## config.mk

```make
export PLATFORM = asap7
export DESIGN_NAME = tmr_dpr_ctrl
export DESIGN_NICKNAME = d
export VERILOG_FILES = /design/src/rtl/tmr_dpr_pkg.sv /design/src/rtl/tmr_dpr_ctrl_minority_detect.sv /design/src/rtl/tmr_dpr_ctrl.sv
export SDC_FILE = /design/constraint.sdc
export NUM_CORES = 1
export LEC_CHECK = 0
export ABC_AREA = 1
export BUFFER_PORTS_ARGS = -buffer_cell BUFx2_ASAP7_75t_R
export CAP_MARGIN = 20
export CORE_ASPECT_RATIO = 1.1
export CORE_MARGIN = 0.75
export CORE_UTILIZATION = 56
export CORNER = BC
export CTS_BUF_LIST = BUFx4_ASAP7_75t_R
export CTS_CLUSTER_DIAMETER = 30
export DETAILED_ROUTE_END_ITERATION = 7
export PLACE_DENSITY_LB_ADDON = 0.2
export RECOVER_POWER = 100
export SETUP_SLACK_MARGIN = 30.0
export SLEW_MARGIN = 30
export SYNTH_ARGS = -nofsm -noshare
export SYNTH_HDL_FRONTEND = slang
export SYNTH_SLANG_ARGS = --single-unit
```

## constraint.sdc

```tcl
# times in ps, capacitances in fF
create_clock -name clk -period 198 [get_ports clk]
set_input_delay 19.8 -clock clk [delete_from_list [all_inputs] [get_ports clk]]
set_output_delay 19.8 -clock clk [all_outputs]
set_load 3 [all_outputs]
```

## src/rtl/tmr_dpr_pkg.sv

```systemverilog
// ---------------------------------------------------------------------------
// tmr_dpr_pkg
// Shared types and helpers for the TMR slot fault manager with partial
// reconfiguration.
//   state_t        : fault manager FSM states
//   IDX_NONE       : replica index meaning "no replica"
//   minority_idx() : index of the replica that disagrees with the other two
//   idx_to_mask()  : one-hot replica mask for a replica index
// ---------------------------------------------------------------------------
package tmr_dpr_pkg;

   localparam logic [1:0] IDX_NONE = 2'b11;

   typedef enum logic [2:0] {
      MONITOR   = 3'd0,
      REQUEST   = 3'd1,
      WAIT_DONE = 3'd2,
      RESYNC    = 3'd3,
      FATAL     = 3'd4
   } state_t;

   // With three single-bit replicas, at most one can be the odd one out.
   // If replicas 0 and 1 agree, any disagreement must come from replica 2,
   // and so on.
   function automatic logic [1:0] minority_idx(input logic [2:0] m);
      logic [1:0] idx;
      if ((m[0] == m[1]) && (m[1] == m[2])) begin
         idx = IDX_NONE;
      end else if (m[0] == m[1]) begin
         idx = 2'd2;
      end else if (m[0] == m[2]) begin
         idx = 2'd1;
      end else begin
         idx = 2'd0;
      end
      return idx;
   endfunction

   // IDX_NONE maps to an empty mask so callers need no special case.
   function automatic logic [2:0] idx_to_mask(input logic [1:0] idx);
      logic [2:0] mask;
      case (idx)
         2'd0:    mask = 3'b001;
         2'd1:    mask = 3'b010;
         2'd2:    mask = 3'b100;
         default: mask = 3'b000;
      endcase
      return mask;
   endfunction

endpackage

```

## src/rtl/tmr_dpr_ctrl_minority_detect.sv

```systemverilog
// ---------------------------------------------------------------------------
// tmr_minority_detect
// Purely combinational replica comparison logic.
//   mod_out       in  3  replica outputs, bit i from replica i
//   iso_idx       in  2  index of the isolated replica, IDX_NONE if none
//   majority      out 1  2-of-3 majority of mod_out
//   minority      out 2  replica that differs from the other two, or IDX_NONE
//   pair_disagree out 1  the two replicas other than iso_idx differ
//                        (always 0 when nothing is isolated)
// ---------------------------------------------------------------------------
module tmr_minority_detect
   import tmr_dpr_pkg::*;
(
   input  logic [2:0] mod_out,
   input  logic [1:0] iso_idx,
   output logic       majority,
   output logic [1:0] minority,
   output logic       pair_disagree
);

   // Majority and minority are independent of isolation; the FSM decides
   // which of them matters in the current state.
   always_comb begin
      majority = (mod_out[0] & mod_out[1]) |
                 (mod_out[0] & mod_out[2]) |
                 (mod_out[1] & mod_out[2]);
      minority = minority_idx(mod_out);
   end

   // Compare only the two replicas still trusted. With no replica isolated
   // there is no "pair", so no dual disagreement is reported.
   always_comb begin
      pair_disagree = 1'b0;
      case (iso_idx)
         2'd0:    pair_disagree = mod_out[1] ^ mod_out[2];
         2'd1:    pair_disagree = mod_out[0] ^ mod_out[2];
         2'd2:    pair_disagree = mod_out[0] ^ mod_out[1];
         default: pair_disagree = 1'b0;
      endcase
   end

endmodule

```

## src/rtl/tmr_dpr_ctrl.sv

```systemverilog
// ---------------------------------------------------------------------------
// tmr_dpr_ctrl
// Fault manager for a triple-modular-redundant slot with dynamic partial
// reconfiguration. Votes the replicas, filters transient upsets, isolates a
// persistently disagreeing replica, requests its reload, resynchronises and
// releases it, retrying or declaring a fatal fault when recovery fails.
//   clk           in  1  sole clock
//   rst           in  1  synchronous active-high reset
//   mod_out       in  3  replica outputs, bit i from replica i
//   voted         out 1  registered voted result
//   isolate       out 3  one-hot mask of the replica excluded from voting
//   pr_req        out 1  reconfiguration request to the loader
//   pr_id         out 2  replica index being reloaded
//   pr_ack        in  1  loader accepted the request
//   pr_done       in  1  loader finished (1-cycle pulse)
//   pr_err        in  1  loader failed (1-cycle pulse)
//   dual_mismatch out 1  the two non-isolated replicas disagree (registered)
//   fault_count   out 8  successful reloads, saturating at 255
//   fatal         out 1  sticky unrecoverable fault
// ---------------------------------------------------------------------------
module tmr_dpr_ctrl
   import tmr_dpr_pkg::*;
#(
   parameter int MISMATCH_THRESH = 4,
   parameter int PR_TIMEOUT      = 1024,
   parameter int RESYNC_CYCLES   = 16,
   parameter int MAX_RETRIES     = 2
) (
   input  logic       clk,
   input  logic       rst,
   input  logic [2:0] mod_out,
   output logic       voted,
   output logic [2:0] isolate,
   output logic       pr_req,
   output logic [1:0] pr_id,
   input  logic       pr_ack,
   input  logic       pr_done,
   input  logic       pr_err,
   output logic       dual_mismatch,
   output logic [7:0] fault_count,
   output logic       fatal
);

   localparam int MM_W = $clog2(MISMATCH_THRESH + 1);
   localparam int TO_W = $clog2(PR_TIMEOUT + 1);
   localparam int RS_W = $clog2(RESYNC_CYCLES + 1);
   localparam int RT_W = $clog2(MAX_RETRIES + 1);

   localparam logic [MM_W-1:0] MM_LAST = MM_W'(MISMATCH_THRESH - 1);
   localparam logic [TO_W-1:0] TO_LAST = TO_W'(PR_TIMEOUT - 1);
   localparam logic [RS_W-1:0] RS_LAST = RS_W'(RESYNC_CYCLES - 1);
   localparam logic [RT_W-1:0] RT_MAX  = RT_W'(MAX_RETRIES);

   state_t            state, state_d;
   logic [1:0]        target, target_d;
   logic [2:0]        isolate_d;
   logic              pr_req_d;
   logic [1:0]        pr_id_d;
   logic              voted_d;
   logic              dual_d;
   logic [7:0]        fault_count_d;
   logic              fatal_d;
   logic [MM_W-1:0]   mm_cnt, mm_cnt_d;
   logic [1:0]        mm_idx, mm_idx_d;
   logic [MM_W-1:0]   dm_cnt, dm_cnt_d;
   logic [TO_W-1:0]   to_cnt, to_cnt_d;
   logic [RS_W-1:0]   rs_cnt, rs_cnt_d;
   logic [RT_W-1:0]   retries, retries_d;
   logic [RT_W-1:0]   retries_inc;
   logic              fail;

   logic [1:0]        iso_idx;
   logic              majority;
   logic [1:0]        minority;
   logic              pair_disagree;

   // The isolate mask is only ever zero or the one-hot of target, so the
   // isolated index can be taken straight from target.
   assign iso_idx     = (isolate != 3'b000) ? target : IDX_NONE;
   assign retries_inc = retries + RT_W'(1);

   tmr_minority_detect u_detect (
      .mod_out       (mod_out),
      .iso_idx       (iso_idx),
      .majority      (majority),
      .minority      (minority),
      .pair_disagree (pair_disagree)
   );

   // Next-state and next-output logic. Every register holds by default;
   // each state then overrides what it owns. A failure from any reload
   // stage funnels through one shared retry/fatal decision, and the dual
   // fault watchdog is applied last so it overrides everything outside
   // MONITOR.
   always_comb begin
      state_d       = state;
      target_d      = target;
      isolate_d     = isolate;
      pr_req_d      = pr_req;
      pr_id_d       = pr_id;
      fault_count_d = fault_count;
      fatal_d       = fatal;
      mm_cnt_d      = mm_cnt;
      mm_idx_d      = mm_idx;
      dm_cnt_d      = dm_cnt;
      to_cnt_d      = to_cnt;
      rs_cnt_d      = rs_cnt;
      retries_d     = retries;
      fail          = 1'b0;

      voted_d = (iso_idx == IDX_NONE) ? majority :
                (iso_idx == 2'd0)     ? mod_out[1] : mod_out[0];
      dual_d  = pair_disagree;

      case (state)
         MONITOR: begin
            dm_cnt_d = '0;
            if (minority == IDX_NONE) begin
               mm_cnt_d = '0;
               mm_idx_d = IDX_NONE;
            end else if (minority == mm_idx) begin
               if (mm_cnt == MM_LAST) begin
                  target_d  = minority;
                  isolate_d = idx_to_mask(minority);
                  pr_id_d   = minority;
                  pr_req_d  = 1'b1;
                  retries_d = '0;
                  to_cnt_d  = '0;
                  mm_cnt_d  = '0;
                  mm_idx_d  = IDX_NONE;
                  state_d   = REQUEST;
               end else begin
                  mm_cnt_d = mm_cnt + MM_W'(1);
               end
            end else begin
               mm_cnt_d = MM_W'(1);
               mm_idx_d = minority;
            end
         end

         REQUEST: begin
            to_cnt_d = to_cnt + TO_W'(1);
            if (to_cnt == TO_LAST) begin
               fail = 1'b1;
            end else if (pr_ack) begin
               pr_req_d = 1'b0;
               state_d  = WAIT_DONE;
            end
         end

         WAIT_DONE: begin
            to_cnt_d = to_cnt + TO_W'(1);
            if (pr_err || (to_cnt == TO_LAST)) begin
               fail = 1'b1;
            end else if (pr_done) begin
               rs_cnt_d = '0;
               state_d  = RESYNC;
            end
         end

         RESYNC: begin
            rs_cnt_d = rs_cnt + RS_W'(1);
            if (rs_cnt == RS_LAST) begin
               if ((mod_out == 3'b000) || (mod_out == 3'b111)) begin
                  isolate_d = 3'b000;
                  if (fault_count != 8'hFF) begin
                     fault_count_d = fault_count + 8'd1;
                  end
                  mm_cnt_d  = '0;
                  mm_idx_d  = IDX_NONE;
                  retries_d = '0;
                  state_d   = MONITOR;
               end else begin
                  fail = 1'b1;
               end
            end
         end

         FATAL: begin
            fatal_d  = 1'b1;
            pr_req_d = 1'b0;
         end

         default: begin
            state_d = MONITOR;
         end
      endcase

      if (fail) begin
         retries_d = retries_inc;
         if (retries_inc < RT_MAX) begin
            pr_req_d = 1'b1;
            to_cnt_d = '0;
            state_d  = REQUEST;
         end else begin
            pr_req_d = 1'b0;
            fatal_d  = 1'b1;
            state_d  = FATAL;
         end
      end

      if (state != MONITOR) begin
         if (dual_mismatch) begin
            if (dm_cnt == MM_LAST) begin
               pr_req_d = 1'b0;
               fatal_d  = 1'b1;
               state_d  = FATAL;
            end else begin
               dm_cnt_d = dm_cnt + MM_W'(1);
            end
         end else begin
            dm_cnt_d = '0;
         end
      end
   end

   // State register and all output/counter registers. Reset is synchronous
   // and returns everything, including an outstanding pr_req, to idle.
   always_ff @(posedge clk) begin
      if (rst) begin
         state         <= MONITOR;
         target        <= 2'd0;
         isolate       <= 3'b000;
         pr_req        <= 1'b0;
         pr_id         <= 2'd0;
         voted         <= 1'b0;
         dual_mismatch <= 1'b0;
         fault_count   <= 8'd0;
         fatal         <= 1'b0;
         mm_cnt        <= '0;
         mm_idx        <= IDX_NONE;
         dm_cnt        <= '0;
         to_cnt        <= '0;
         rs_cnt        <= '0;
         retries       <= '0;
      end else begin
         state         <= state_d;
         target        <= target_d;
         isolate       <= isolate_d;
         pr_req        <= pr_req_d;
         pr_id         <= pr_id_d;
         voted         <= voted_d;
         dual_mismatch <= dual_d;
         fault_count   <= fault_count_d;
         fatal         <= fatal_d;
         mm_cnt        <= mm_cnt_d;
         mm_idx        <= mm_idx_d;
         dm_cnt        <= dm_cnt_d;
         to_cnt        <= to_cnt_d;
         rs_cnt        <= rs_cnt_d;
         retries       <= retries_d;
      end
   end

endmodule

```

==> impl_results.md, run 1 <==
* Clock-pin slew on the worst setup and hold paths at 23 ps
* Slew Viols, Final at 0
* Asr flop ratio synth at 0
* Crit share post-route at 0.961
* F_max at 5.26 GHz
* Most numerous cell in the Yosys netlist: INVx1
* Dominant synthesized flop cell: DFFHQNx1
* Leak Pwr at 40.2 nW
* Clock root buffer: BUFx4
* Area share of the largest cell type after synthesis at 0.328
* Wire per inst at 1.53 um
* Initial DRC Count at 39
* Slack of the critical path at 7.78 ps
* Total iterations of the first detailed-routing run at 3
* CTS Buf Count at 5
* Synth warn at 1
* Post-DRT Antenna Nets at 0
* Grt ovf at 0
* Routed vias/inst at 6.13
* Maximum VDD drop at 0.00509 V
* IO Pins at 25
* Fillers at 353
* Post-synth top area cell: DFFHQNx1
* Setup CP Type: reg2reg
* Max-Cap Viols at 0
* Final Hold Vio Count at 0
* DRT Wirelength at 769 um
* Pin count of the biggest net entering global routing at 22
* Placed Area at 47.7 um^2
* Synth Register Bits at 46
* Diode count at 0
* Number of global-route vias before repair at 2,969
* Signal arrival time at the worst endpoint at 227 ps
* Synthesized area at 40.9 um^2
* Die width at 9.65 um
* Worst R2R Setup Slack at 8 ps
* Tot GR Track Use at 0.0965
* Area added between synthesis and finish at 29.5%
* Post-placement setup slack at -0.518 ps
* Hold crit path type: in2reg
* Mapped Cells at 344
* CP endpoint kind: register
* Final instance area at 53.0 um^2
* Mean Syn Cell Area at 0.119 um^2
* Layout cell share with drive strength beyond 1 at 0.430
* DRC at 0
* Seq/Total Area, Yosys at 0.328
* Critical path peak fanout at 6
* Yosys cell types at 32
* Starting density of the core at 0.585
* Multi-input gate area at 25.7 um^2
* Min Tclk post-route at 190 ps
* IO Port Bufs at 24
* Final Util at 0.758
* Pwr/cell area at 12,600 mW/mm^2
* Post-synth top cells: 56 x INVx1, 46 x DFFHQNx1, 34 x NOR2x1
* Synth top area cells: DFFHQNx1 33%, AOI21x1 8.0%, NOR2x1 7.3%
* GPL Wtd Cong at 0.519
* Status: finished, final reports clean
* Setup Viol. Count Final at 0
* NumNets Final at 447
* Core Region at 70.0 um^2
* First-pass GRT wire length at 1.27 mm
* WP data required at 235 ps
* Worst Max-Slew Pin Slew at 77.6 ps
* Syn nets at 352
* H-tree depth at 2
* Row count at 32
* CTS tree: done
* Die ar. at 101 um^2
* Hold_ws at 11.4 ps
* Via Count at 3,091
* CTS Hold Bufs at 0
* CTS max path bufs at 2
* Clock sinks at 46
* Clock skew at 3.34 ps
* RSZ-0062 raised after global routing: true
* Slew headroom at 0.757
* Storage cell area at 13.4 um^2
* Worst-skew pair later-pin latency at 44 ps
* Post-detail-place hpwl at 547 um
* Die height at 10.5 um
* Worst Setup Start Kind: register
==> where the power goes <==
part	internal [W]	switching [W]
Clock	0.0000728	0.000136
Sequential	0.000356	0.00000455
Combinational	0.0000480	0.0000533
Total	0.000477	0.000193
==> repair_timing <==
| action | 4_1_cts | 5_1_grt |
|---|---|---|
| setup buffers | 22 | 12 |
| setup endpoints to repair | 43 | 43 |
| gates resized for setup | 25 | 9 |
| cloned | 1 | 0 |
| pin swaps | 29 | 20 |
==> per-stage QoR <==
stage               setup TNS [ps]  power [W]  std cells
finish                           0   0.000670        504
global placement                 0   0.000467        461
detailed placement          -0.518   0.000468        461
CTS                              0   0.000664        492
global route                     0   0.000684        504
floorplan                   -0.736   0.000448        344
==> worst paths after layout <==
path / end / cells after the start / startpoint
max: to_cnt[6] / 8 / state[1]
min: isolate[1] / 3 / rst
max reg2reg: to_cnt[6] / 8 / state[1]
min reg2reg: fatal / 1 / fatal
==> routing by layer <==
| layer | routed length (um) | share of wire | GRT usage | up-vias |
|---|---|---|---|---|
| M4 | 37 | 0.048 | 0.0225 | 23 |
| M3 | 411 | 0.53 | 0.212 | 110 |
| M6 | 0 | 0 | 0 | 0 |
| M1 | - | - | - | 1304 |
| M7 | 0 | 0 | 0 | - |
| M2 | 300 | 0.39 | 0.207 | 1654 |
| M5 | 19 | 0.025 | 0.0222 | 0 |
==> worst max-delay path: stages (launching register included) <==
cell,delay [ps]
DFFHQNx1,53
BUFx3,19
AND3x4,23
NOR2x2,15
BUFx3,18
OR4x1,24
NAND2x1,11
OAI21x1,10
NOR2x1,8
==> final cells by class <==
cell class              count  share of cell area
inverters                  58              0.0514
flip-flops and latches     46               0.253
repair buffers             94               0.155
multi-input cells         234               0.486
clock buffers               5             0.00963
clock inverters             3             0.00935
well taps                  64              0.0352
==> kinds of logic (layout without fill, tap and decap cells) <==
logic type | Yosys count | count (layout) | share of synthesized area
AND/OR/NAND/NOR | 130 | 131 | 0.303
AO/OA/AOI/OAI | 90 | 90 | 0.241
buffers and inverters | 65 | 160 | 0.0773
flip-flops | 46 | 46 | 0.328
XOR/XNOR | 12 | 12 | 0.0477
adder cells (fa/ha/maj) | 1 | 1 | 0.00321
==> state kept, by name, summed over array words and instances, names as in the netlist <==
register / count
to_cnt: 11
fault_count: 8
rs_cnt: 5
dm_cnt: 3
isolate: 3
mm_cnt: 3
state: 3
mm_idx: 2
retries: 2
target: 2
dual_mismatch: 1
fatal: 1
pr_req: 1
voted: 1
==> layout by cell type (no fill, tap or decap), drive strengths merged, types with 2 or more instances in the layout <==
cell / netlist / layout
BUF: 7 / 99
INV: 58 / 60
DFFHQN: 46 / 46
NOR2: 37 / 37
AOI21: 28 / 28
NAND2: 26 / 27
AND3: 25 / 25
OA21: 21 / 21
AO21: 21 / 21
AND2: 19 / 19
OAI21: 12 / 12
OR3: 11 / 11
XOR2: 8 / 8
NAND3: 5 / 5
AOI211: 4 / 4
XNOR2: 4 / 4
OR4: 3 / 3
NOR3: 2 / 2
OA211: 2 / 2
Power figures use the tool's default switching activity.
==> run 2: changes to the inputs <==
- MAX_ROUTING_LAYER: default -> M5
==> run 2 against run 1 <==
  * Global-route usage up 2.7 points
  * Clock skew decreased by 0.11 ps
  * Sequential power about the same
  * Clock power hardly changed
  * Total power shrank 0.28%
  * Design area decreased by 1.1%
  * Critical endpoint is now retries[1]
  * Hold slack better by 0.64 ps
  * Largest power group unchanged
==> impl_results.md, run 2 (same netlist as run 1, synthesis figures left out) <==
* Status: finished, final reports clean
* Final Util at 0.749
* Die width at 9.65 um
* Layout cell share with drive strength beyond 1 at 0.428
* Slew headroom at 0.790
* Worst Max-Slew Pin Slew at 67.3 ps
* Grt ovf at 0
* Biggest regs: to_cnt: 11 flops, fault_count: 8 flops, rs_cnt: 5 flops
* GPL Wtd Cong at 0.563
* Core Region at 70.0 um^2
* Reported net switching power at 0.000191 W
* Clock-pin slew on the worst setup and hold paths at 22 ps
* Worst R2R Setup Slack at 9 ps
* F_max at 5.30 GHz
* Max-Cap Viols at 0
* Leak Pwr at 39.4 nW
* Most frequent CP cell: NOR2x1
* Initial DRC Count at 58
* DRT Wirelength at 749 um
* Die height at 10.5 um
* Maximum VDD drop at 0.00471 V
* H-tree depth at 2
* CTS max path bufs at 2
* CP max stage cell: DFFHQNx1
* Routed vias/inst at 6.12
* Hold_ws at 12.1 ps
* Hold crit path type: in2reg
* CTS Hold Bufs at 0
* CTS Buf Count at 5
* Number of global-route vias before repair at 3,048
* Critical path peak fanout at 4
* IO Port Bufs at 24
* Die ar. at 101 um^2
* Via Count at 3,066
* Starting density of the core at 0.585
* Max reg flops at 11
* Pwr/cell area at 12,700 mW/mm^2
* Combinational Power Share at 0.152
* Slowest cell delay on critical path at 49 ps
* First-pass GRT wire length at 1.25 mm
* Wire per inst at 1.50 um
* Fillers at 365
* Sequential power share at 0.540
* Setup Viol. Count Final at 0
* Pin count of the biggest net entering global routing at 22
* Crit share post-route at 0.953
* Post-detail-place hpwl at 549 um
* Pwr Total at 0.000669 W
* Clock root buffer: BUFx4
* CP endpoint kind: register
* Worst Setup Start Kind: register
* Tot GR Track Use at 0.123
* Biggest register: to_cnt
* Post-DRT Antenna Nets at 0
* Final Hold Vio Count at 0
* Row count at 32
* Diode count at 0
* NumNets Final at 444
* IO Pins at 25
* WP data required at 229 ps
* Pint at 0.000477 W
* Sw Ratio at 0.286
* Signal arrival time at the worst endpoint at 220 ps
* Worst-skew pair later-pin latency at 44 ps
* Area added between synthesis and finish at 28.1%
* Placed Area at 47.7 um^2
* Most common cell after layout, fill and taps aside: BUFx3
* Multi-input gate area at 25.5 um^2
* Clock power frac at 0.308
* Min Tclk post-route at 189 ps
* Storage cell area at 13.4 um^2
* Commonest cells after routing, fill and taps aside: 55 x BUFx3, 46 x INVx1, 44 x DFFHQNx1, 33 x NOR2x1, 31 x BUFx2
* Clock sinks at 46
* Clock skew at 3.23 ps
* Crit path cell chain: INVx2 > AND3x1 > OAI21x1 > NOR2x1 > NOR2x1 > AO21x2 > BUFx3 > AOI21x1
* DRC at 0
* Total iterations of the first detailed-routing run at 4
* Final instance area at 52.4 um^2
* Slew Viols, Final at 0
* Setup CP Type: reg2reg
* RSZ-0062 raised after global routing: true
* CTS tree: done
==> run 2: changes by cell type in the layout (fill, tap and decap cells not counted), moves of 2 or more <==
cell	delta
AND3x4	-2
BUFx2	+2
BUFx3	-2
BUFx6f	-2
==> run 2: power by group through the flow <==
| stage | logic (W) | clock network, W | registers, W |
|---|---|---|---|
| floorplan | 0.0000721 | 0 | 0.000376 |
| global placement | 0.0000907 | 0 | 0.000376 |
| detailed placement | 0.0000914 | 0 | 0.000376 |
| CTS | 0.0000962 | 0.000206 | 0.000361 |
| global route | 0.000107 | 0.000213 | 0.000361 |
| finish | 0.000102 | 0.000206 | 0.000361 |
==> run 2: critical path, delay by kind of cell (launching register included) <==
| kind | cells | cell delay [ps] |
|---|---|---|
| buffers and inverters | 2 | 29 |
| AND/OR/NAND/NOR | 3 | 49 |
| AO/OA/AOI/OAI | 3 | 48 |
| flip-flops | 1 | 49 |
==> run 2: layer usage <==
metal | GRT usage | wire (um) | vias to the layer above
M1 | - | - | 1297
M2 | 0.203 | 292 | 1657
M3 | 0.212 | 407 | 92
M4 | 0.0171 | 33 | 20
M5 | 0.0213 | 15 | 0
M6 | - | 0 | 0
M7 | - | 0 | -
==> run 2: path summary, 6_finish.rpt <==
check,start,end,cells after the start
worst max-delay path,state[1],retries[1],8
worst min-delay path,pr_ack,pr_req,4
worst max register to register,state[1],retries[1],8
worst min register to register,fatal,fatal,1
==> run 2: final cells by class <==
class / count / share of cell area
clock buffer: 5 / 0.00973
clock inverter: 3 / 0.00945
inverter: 58 / 0.0531
multi-input combinational: 234 / 0.487
sequential: 46 / 0.256
tap: 64 / 0.0356
timing repair buffer: 91 / 0.149
==> run 2: metrics by stage <==
step,instances,TNS [ps],setup WS (ps)
4_1_cts,489,0,11.2
3_3_place_gp,461,0,1.96
3_5_place_dp,461,0,0.556
6_report,501,0,9.36
2_1_floorplan,344,-0.736,-0.736
5_1_grt,501,0,3.50
==> run 2: timing repair <==
action / in CTS / in global routing
hold endpoints to repair: 0 / 0
setup buffers: 19 / 12
endpoints found under the setup margin: 42 / 41
cloned: 1 / 0
pin swaps: 20 / 20
resized for setup: 28 / 6
